--- src/rtl/stq_pkg.sv ---
// Store-queue allocation controller shared types.
// Pointers carry one wrap bit above the entry index.
package stq_pkg;
  localparam int BUF_COUNT = 64;
  localparam int IDW = 6;

  typedef logic [IDW:0] ptr_t;
  typedef logic [IDW-1:0] idx_t;
  typedef logic [BUF_COUNT-1:0] vec_t;

  typedef struct packed {
    vec_t wrt0;
    vec_t wrt1;
    vec_t passe;
    vec_t free;
  } strb_t;

  function automatic vec_t onehot(input idx_t idx);
    vec_t v;
    v = '0;
    v[idx] = 1'b1;
    return v;
  endfunction

  // Bits strictly below idx set.
  function automatic vec_t therm(input idx_t idx);
    return onehot(idx) - vec_t'(1);
  endfunction
endpackage

--- src/rtl/stq_range_mask.sv ---
// Wrap-aware mask of entries in [start_ptr, end_ptr).
// Equal indices with differing wrap bits select every entry.
module stq_range_mask
  import stq_pkg::*;
(
  input  logic [IDW:0]       start_ptr,
  input  logic [IDW:0]       end_ptr,
  output logic [BUF_COUNT-1:0] mask
);
  ptr_t len;
  vec_t span;
  logic wraps;

  always_comb begin
    len = end_ptr - start_ptr;
    span = therm(start_ptr[IDW-1:0]) ^ therm(end_ptr[IDW-1:0]);
    wraps = (len != '0) &&
            (end_ptr[IDW-1:0] <= start_ptr[IDW-1:0]);
    mask = wraps ? ~span : span;
  end
endmodule

--- src/rtl/stq_alloc_ctl.sv ---
// Store-queue head/commit/tail pointer control with
// per-entry write, commit and release strobes.
module stq_alloc_ctl
  import stq_pkg::*;
(
  input  logic                 clk,
  input  logic                 rst,
  input  logic                 stallA,
  input  logic                 excpt,
  input  logic [1:0]           alloc_req,
  output logic                 alloc_gnt,
  output logic [IDW-1:0]       alloc_id0,
  output logic [IDW-1:0]       alloc_id1,
  input  logic                 agu0_vld,
  input  logic [IDW-1:0]       agu0_id,
  input  logic                 agu1_vld,
  input  logic [IDW-1:0]       agu1_id,
  output logic [BUF_COUNT-1:0] wrt0_en,
  output logic [BUF_COUNT-1:0] wrt1_en,
  input  logic [1:0]           cmt_cnt,
  output logic [BUF_COUNT-1:0] passe_en,
  output logic                 drain_vld,
  output logic [IDW-1:0]       drain_id,
  input  logic                 drain_ack,
  output logic [BUF_COUNT-1:0] free_en,
  output logic [IDW:0]         count,
  output logic                 full
);
  ptr_t head_q, head_d;
  ptr_t cmt_q, cmt_d;
  ptr_t tail_q, tail_d;
  strb_t strb_q, strb_d;

  ptr_t cnt;
  ptr_t space;
  logic drain_go;
  vec_t passe_mask;
  vec_t flush_mask;

  stq_range_mask u_passe (
    .start_ptr (cmt_q),
    .end_ptr   (cmt_d),
    .mask      (passe_mask)
  );

  // Flush runs from the post-commit pointer to the old tail.
  stq_range_mask u_flush (
    .start_ptr (cmt_d),
    .end_ptr   (tail_q),
    .mask      (flush_mask)
  );

  always_comb begin
    cnt = tail_q - head_q;
    space = ptr_t'(BUF_COUNT) - cnt;
    count = cnt;
    full = cnt[IDW];
    alloc_gnt = ~rst & (alloc_req != 2'd0) & ~stallA &
                ~excpt & (space >= ptr_t'(alloc_req));
    alloc_id0 = tail_q[IDW-1:0];
    alloc_id1 = tail_q[IDW-1:0] + idx_t'(1);
    drain_vld = head_q != cmt_q;
    drain_id = head_q[IDW-1:0];
    drain_go = drain_vld & drain_ack;
  end

  always_comb begin
    cmt_d = cmt_q + ptr_t'(cmt_cnt);
    head_d = head_q + ptr_t'(drain_go);
    tail_d = tail_q;
    unique case (1'b1)
      excpt:     tail_d = cmt_d;
      alloc_gnt: tail_d = tail_q + ptr_t'(alloc_req);
      default:   tail_d = tail_q;
    endcase
  end

  always_comb begin
    strb_d.wrt0 = (agu0_vld & ~excpt) ? onehot(agu0_id) : '0;
    strb_d.wrt1 = (agu1_vld & ~excpt) ? onehot(agu1_id) : '0;
    strb_d.passe = passe_mask;
    strb_d.free = (excpt ? flush_mask : '0) |
                  (drain_go ? onehot(head_q[IDW-1:0]) : '0);
  end

  always_ff @(posedge clk) begin
    if (rst) begin
      head_q <= '0;
      cmt_q <= '0;
      tail_q <= '0;
      strb_q <= '0;
    end else begin
      head_q <= head_d;
      cmt_q <= cmt_d;
      tail_q <= tail_d;
      strb_q <= strb_d;
    end
  end

  always_ff @(posedge clk) begin
    if (!rst) begin
      assert (ptr_t'(cmt_cnt) <= ptr_t'(tail_q - cmt_q));
    end
  end

  assign wrt0_en = strb_q.wrt0;
  assign wrt1_en = strb_q.wrt1;
  assign passe_en = strb_q.passe;
  assign free_en = strb_q.free;
endmodule

--- config.mk ---
export PLATFORM = asap7
export DESIGN_NAME = stq_alloc_ctl
export DESIGN_NICKNAME = d
export VERILOG_FILES = /design/src/rtl/stq_pkg.sv /design/src/rtl/stq_range_mask.sv /design/src/rtl/stq_alloc_ctl.sv
export SDC_FILE = /design/constraint.sdc
export NUM_CORES = 1
export LEC_CHECK = 0
export BUFFER_PORTS_ARGS = -buffer_cell BUFx4_ASAP7_75t_R
export CAP_MARGIN = 25
export CELL_PAD_IN_SITES_DETAIL_PLACEMENT = 1
export CELL_PAD_IN_SITES_GLOBAL_PLACEMENT = 1
export CORE_MARGIN = 1
export CORE_UTILIZATION = 44
export CORNER = BC
export CTS_BUF_LIST = BUFx4_ASAP7_75t_R BUFx8_ASAP7_75t_R BUFx16f_ASAP7_75t_R
export CTS_CLUSTER_DIAMETER = 30
export DETAILED_ROUTE_END_ITERATION = 12
export GPL_ROUTABILITY_DRIVEN = 1
export PLACE_DENSITY_LB_ADDON = 0.1
export SLEW_MARGIN = 20
export SYNTH_ARGS = -nofsm -noshare
export SYNTH_HDL_FRONTEND = slang
export SYNTH_SLANG_ARGS = --single-unit
--- constraint.sdc ---
# times in ps, capacitances in fF
create_clock -name clk -period 470 [get_ports clk]
set_input_delay 47 -clock clk [delete_from_list [all_inputs] [get_ports clk]]
set_output_delay 47 -clock clk [all_outputs]
set_load 2 [all_outputs]
==> impl_results.md, run 1 <==
* Initial drt markers at 368
* Final Hold Viols at 0
* Peak VDD IR at 7080 µV
* P_int at 0.00156 W
* Grt ovf at 0
* Setup ws final at 16.5 ps
* Fin. max-slew vios at 0
* Cell taking the most area after synthesis: DFFHQNx1
* Fmax at 2210 MHz
* Req. time, crit path at 423 ps
* R2r endpoint: tail_q[5]
* Slew headroom at 51.2%
* Crit path capture type: output port
* NumNets Final at 1987
* CTS Sinks at 277
* Simple-gate share of the synthesized area at a little under a quarter
* Worst r2r path cells at 20
* Final wirelength at 6590 µm
* PwrDens at around 9000 nW/µm²
* Total number of vias at 16713
* Main synth FF type: DFFHQNx1
* Critical Path Start: head_q[0]
* DP Worst Slack at about 58 ps
* Adder-cell share of the synthesized area at 0.614%
* Avg Cell Area, Syn at 0.120 µm²
* Dpl cells at ~2100
* Die Area at 566 µm²
* Compound-cell area share of the yosys netlist at 22.0%
* Post-DP HPWL at 5040 µm
* Worst-skew pair later-pin latency at slightly below 70 ps
* Maxcap violations at 0
* Outcome: complete, no violations
* Count of cell types in the netlist at 45
* Cell with the most instances after synthesis: INVx1
* CP Cell Sequence: INVx2 > AND2x2 > MAJx2 > AO21x1 > OAI21x1 > FAx1 > INVx1 > FAx1 > INVx1 > FAx1 > XNOR2x2 > XNOR2x2 > OA31x2 > OAI21x1 > INVx2 > BUFx4
* GPL Wtd Cong at 0.624
* Cells taking the most area after synthesis: DFFHQNx1 39%, INVx1 6.8%, AND2x2 6.3%
* Minimum period implied by the final worst setup slack at 453 ps
* Clock tree buffer depth at 3
* M4 wire len at 759 µm
* Startpoint Class: flip-flop
* Share of layout cells above drive strength 1 at 39.2%
* Crit path top cell by count: FAx1
* H-tree levels at 1
* Switch Pwr at 0.000656 W
* Yosys Warn Count at 1
* FF-to-FF setup slack at 65 ps
* CP Max Fanout at 8
* Global Route Usage Sum at 13.3%
* Die width at around 24 µm
* Post-Synthesis Cells at 1737
* Endpoint of the worst setup timing path: alloc_gnt
* Post-route clock skew at between 7 and 8 ps
* Worst hold path type: input port to flip-flop
* Ports at 307
* Period Utilization, post-route at 96.5%
* Setup TNS at 0 ps
* Core box area at roughly 470 µm²
* Setup Crit Path Kind: flip-flop to output port
* DR vias/cell at 7.85
* IO buf count at 306
* Sequential power share at 43.5%
* Area share of the largest cell type after synthesis at 38.6%
* M2 WL at 2440 µm
* Final setup vio count at 0
* CP max-delay cell: DFFHQNx1
* Seq/Total Area, Yosys at about two fifths
* Switching share of power at 29.6%
* Global-route wire length before repair at ~9300 µm
* Commonest cells post-synth: 327 x INVx1, 277 x DFFHQNx1, 151 x AND2x2
* Netlist Area Pre-Place at 209 µm²
* Tightest Pin Transition at 156 ps
* Crit path DAT at around 410 ps
* Total CTS buffers at 16
* Ant. Diodes at 0
* Vias in the first global route at 14922
* RSZ-0062 raised after global routing: false
* Pleak at 166 nW
* Non-filler cells, final at about 2100
* Async SR Flop Fraction at 0%
* Clock power frac at ~30%
* TritonRoute pass-1 iters at 4
* Clock-pin transition on the worst setup and hold timing paths at ~16 ps
* Wire length on M3 at around 3100 µm
* Layout Utilization at 51.8%
* Net count after synthesis at 1765
* Pin count of the biggest net entering global routing at 59
* Die Height at 23.8 µm
* CTS tree: built
* Seq cells post-synth at around 280
* Initial Utilization at 44.5%
* Combinational cell fraction of total power at 26.6%
* Power Total at 0.00222 W
* Clock root buffer: BUFx8
* Xor/xnor cell area share of the yosys netlist at under 10%
* # rows at 80
* Main combinational cell family by area after synthesis: simple AND/OR/NAND/NOR gates
* Routed len/inst at 3.09 µm
* Launch point of the worst reg-to-reg path: head_q[0]
* Post-route ant nets at 0
* Area Growth Syn to Fin at 16.6%
* Total of fill cells in the finished design at 3276
* Residual DRC at 0
* Slowest stage delay, CP at 41 ps
-- sequential cells by signal, indices dropped and copies added (netlist names) --
signal    count
tail_q        7
free_en      64
wrt1_en      64
passe_en     64
cmt_q         7
wrt0_en      64
head_q        7
-- per-stage QoR --
stage | area, µm² | hold slack (ps)
final | 244 | 3.24
after floorplan | 209 | 49.7
after global placement | 237 | 58.2
after detailed placement | 237 | 58.2
after global routing | 244 | 0.421
after CTS | 244 | 1.13
-- critical path, delay by kind of cell (launching register included) --
kind	cells	cell delay, ps
xor gates and xnor gates	2	54
AOI/OAI and AO/OA	4	66
and+or+nand+nor	1	22
DFF	1	41
buffers and inverters	5	80
adders and majority gates	4	72
-- metal layers --
metal / GRT usage [%] / up-vias / share of wire (%)
M7: 0 / - / 0
M6: 0 / 0 / 0
M5: 2.87 / 0 / 3.7
M4: 4.16 / 229 / 12
M3: 27.6 / 1266 / 48
M2: 30.3 / 9079 / 37
M1: - / 6139 / -
-- cell families (layout without fill, tap and decap cells) --
group	Yosys count	count (layout)
compound gates	410	410
xor+xnor	47	47
fa+ha+maj	7	7
buf+inv	459	691
flops	277	277
simple gates	537	537
-- placed cells by master, fill, tap and decap left out, types with 20 or more instances in the layout --
cell type  count
NAND2x1       54
AND3x1       122
AND2x2       151
AND4x1        36
AOI21x1       36
AO32x1        26
OR2x2         29
OA211x2       64
OA21x2        78
XOR2x2        20
DFFHQNx1     277
BUFx4        306
OR3x1         52
XNOR2x2       27
AO21x1       126
NOR2x1        56
INVx1        322
BUFx3         22
-- power groups by stage --
stage | Sequential [W] | Clock (W) | Combinational (W)
2_1_floorplan | 0.000987 | 0 | 0.000452
3_3_place_gp | 0.000994 | 0 | 0.000580
3_5_place_dp | 0.000994 | 0 | 0.000583
4_1_cts | 0.000965 | 0.000669 | 0.000585
5_1_grt | 0.000964 | 0.000693 | 0.000608
6_report | 0.000964 | 0.000663 | 0.000590
-- worst min path at each step --
stage,from,end,cells after the start
detailed placement,cmt_q[2],passe_en[11],2
CTS,agu0_id[4],wrt0_en[62],2
finish,agu0_id[4],wrt0_en[62],2
global route,agu1_id[5],wrt1_en[63],2
floorplan,rst,cmt_q[5],1
global placement,cmt_q[2],passe_en[11],2
-- repair_timing --
item,CTS,global route
setup buffers,0,1
setup endpoints to repair,1,1
gates cloned,0,0
endpoints found under the hold margin,7,0
resized for setup,1,3
hold buffers,2,0
-- cell type report --
type | instances | area (µm²) | area share, %
clock buffers | 19 | 5.51 | 2.26
clock inverters | 9 | 0.714 | 0.293
repair buffers | 333 | 33.7 | 13.8
well taps | 160 | 4.67 | 1.91
flip-flops and latches | 277 | 80.8 | 33.1
inverters | 330 | 14.6 | 5.99
multi-input cells | 1001 | 104 | 42.6
Note: power is estimated with default switching activity, not from simulation.
==> run 2: changes to the inputs <==
- ABC_AREA: unset -> 1
==> impl_results.md, run 2 <==
* GPL Wtd Cong at 0.618
* Ant. Diodes at 0
* Cells taking the most area after synthesis: DFFHQNx1 38%, INVx1 8.4%, NAND2x1 6.3%
* CTS tree: built
* Period Utilization, post-route at 96.5%
* Final setup vio count at 0
* Area Growth Syn to Fin at 17.2%
* Total number of vias at around 15000
* Die Height at ~24 µm
* Grt ovf at 0
* Post-Synthesis Cells at around 1800
* Commonest cells post-synth: 409 x INVx1, 277 x DFFHQNx1, 154 x NAND2x1
* Peak VDD IR at about 6400 µV
* Die width at 24.0 µm
* Hold_buf cts at 0
* NumNets Final at roughly 2100
* Cell with the most instances after synthesis: INVx1
* # rows at between 80 and 90
* Post-route ant nets at 0
* Worst hold start: agu1_id[4]
* Crit path capture type: output port
* Area share of the largest cell type after synthesis at 38.0%
* Yosys Warn Count at 1
* Critical Path Start: tail_q[0]
* Die Area at 574 µm²
* Post-DP HPWL at 4950 µm
* Minimum period implied by the final worst setup slack at 454 ps
* Global Route Usage Sum at 12.3%
* Slew headroom at 56.9%
* Core box area at 479 µm²
* Cell taking the most area after synthesis: DFFHQNx1
* Pleak at approximately 170 nW
* IO buf count at about 310
* Worst-skew pair later-pin latency at 68 ps
* Multi-input logic area at ~100 µm²
* Seq cells post-synth at 277
* Net count after synthesis at 1836
* Initial Utilization at around 44%
* Avg Cell Area, Syn at 0.117 µm²
* Netlist Area Pre-Place at roughly 210 µm²
* H-tree levels at 1
* CTS Sinks at 277
* CP Max Fanout at 5
* Clock root buffer: BUFx8
* Total of fill cells in the finished design at 3415
* Clock-pin transition on the worst setup and hold timing paths at around 14 ps
* Clock tree buffer depth at 3
* Share of layout cells above drive strength 1 at 31.2%
* Layout Utilization at 51.9%
* Vias in the first global route at 14664
* Tightest Pin Transition at 138 ps
* Setup TNS at 0 ps
* Crit path DAT at 407 ps
* Fmax at 2200 MHz
* Fin. max-slew vios at 0
* Startpoint Class: flip-flop
* Launch point of the worst reg-to-reg path: cmt_q[1]
* Pin count of the biggest net entering global routing at 84
* Post-route clock skew at 7.29 ps
* Setup Crit Path Kind: flip-flop to output port
* Final wirelength at 5970 µm
* Seq/Total Area, Yosys at 38.0%
* TritonRoute pass-1 iters at 4
* Count of cell types in the netlist at 43
* PwrDens at 8450 nW/µm²
* Total CTS buffers at 16
* Global-route wire length before repair at between 8000 and 9000 µm
* FF-to-FF setup slack at around 65 ps
* DR vias/cell at 6.83
* Commonest non-fill, non-tap cell in the layout: INVx1
* Post-DP Area at 241 µm²
* Maxcap violations at 0
* Initial drt markers at 251
* Seq. cell area at 80.8 µm²
* Residual DRC at 0
* Commonest cells after routing, fill and taps aside: 408 x INVx1, 307 x BUFx4, 276 x DFFHQNx1
* Async SR Flop Fraction at 0%
* Power Total at 0.00210 W
* Outcome: complete, no violations
* Ports at 307
* Worst hold path type: input port to flip-flop
* Routed len/inst at 2.66 µm
* Req. time, crit path at around 420 ps
* Min Hold Slack at 19.3 ps
* Fin area at ~250 µm²
* Final Hold Viols at 0
* Main synth FF type: DFFHQNx1
==> run 2: cell types whose count changed in the layout (fill, tap and decap cells not counted), sizes merged, moves of 25 or more <==
| cell | previous run | this run |
|---|---|---|
| AOI21 | 36 | 101 |
| NOR2 | 56 | 146 |
| OA211 | 64 | 17 |
| OAI21 | 14 | 58 |
| NAND2 | 54 | 161 |
| OA21 | 78 | 38 |
| OR3 | 53 | 4 |
| AO32 | 26 | 1 |
| AND4 | 36 | 6 |
| INV | 339 | 421 |
==> run 2: repair_timing <==
| action | in CTS | in global routing |
|---|---|---|
| pin swaps | 1 | 1 |
| resized for setup | 3 | 0 |
| setup buffers | 2 | 2 |
| setup endpoints to repair | 1 | 1 |
| hold endpoints to repair | 0 | 0 |
==> run 2: worst paths after layout <==
| check | end | cells past startpoint |
|---|---|---|
| worst max-delay path | alloc_gnt | 16 |
| worst min-delay path | wrt1_en[56] | 3 |
| worst max register to register | free_en[59] | 12 |
| worst min register to register | cmt_q[6] | 2 |
==> run 2: where the power goes <==
part	switching (W)	internal (W)
Clock	0.000320	0.000344
Combinational	0.000283	0.000203
Sequential	0.0000152	0.000939
Total	0.000618	0.00149
==> run 2: final cells by class <==
class	instances	area share (%)
clock inverter	8	0.428
sequential	277	32.5
inverter	415	7.41
multi-input combinational	1030	42.0
timing repair buffer	330	13.5
clock buffer	20	2.26
tap	162	1.90
==> run 2: stage by stage <==
stage | instances | setup WS, ps
2_1_floorplan | 1808 | 49.1
3_3_place_gp | 2209 | 51.3
3_5_place_dp | 2209 | 41.6
4_1_cts | 2239 | 4.25
5_1_grt | 2242 | -0.139
6_report | 2242 | 16.2
==> run 2: per-layer routing <==
metal / routed length, µm / track usage [%] / vias to the layer above / share of wire (%)
M2: 2250 / 26.3 / 8244 / 38
M6: 0 / 0 / 4 / 0
M3: 3050 / 27.1 / 842 / 51
M1: - / - / 6008 / -
M4: 440 / 3.09 / 212 / 7.4
M5: 219 / 2.77 / 4 / 3.7
M7: 11 / 0.136 / - / 0.18
==> run 2: worst max-delay path, stage by stage (launching register included) <==
cell      delay [ps]
DFFHQNx1          40
INVx1             11
NOR2x1            14
INVx1              8
MAJx2             19
MAJx2             20
FAx1              16
INVx1             14
FAx1              17
INVx1             15
FAx1              36
BUFx3             20
OR4x1             26
OR4x1             34
NAND2x2           16
INVx2             12
BUFx4             22
==> run 2: logic make-up (layout without fill, tap and decap cells) <==
group,count (synthesis),in the layout,share of synthesized area [%]
adders and majority gates,12,12,0.913
buffers and inverters,501,773,12.7
and+or+nand+nor,598,598,26.1
DFF,277,277,38.0
xor gates and xnor gates,61,61,4.62
AOI/OAI and AO/OA,359,359,17.6
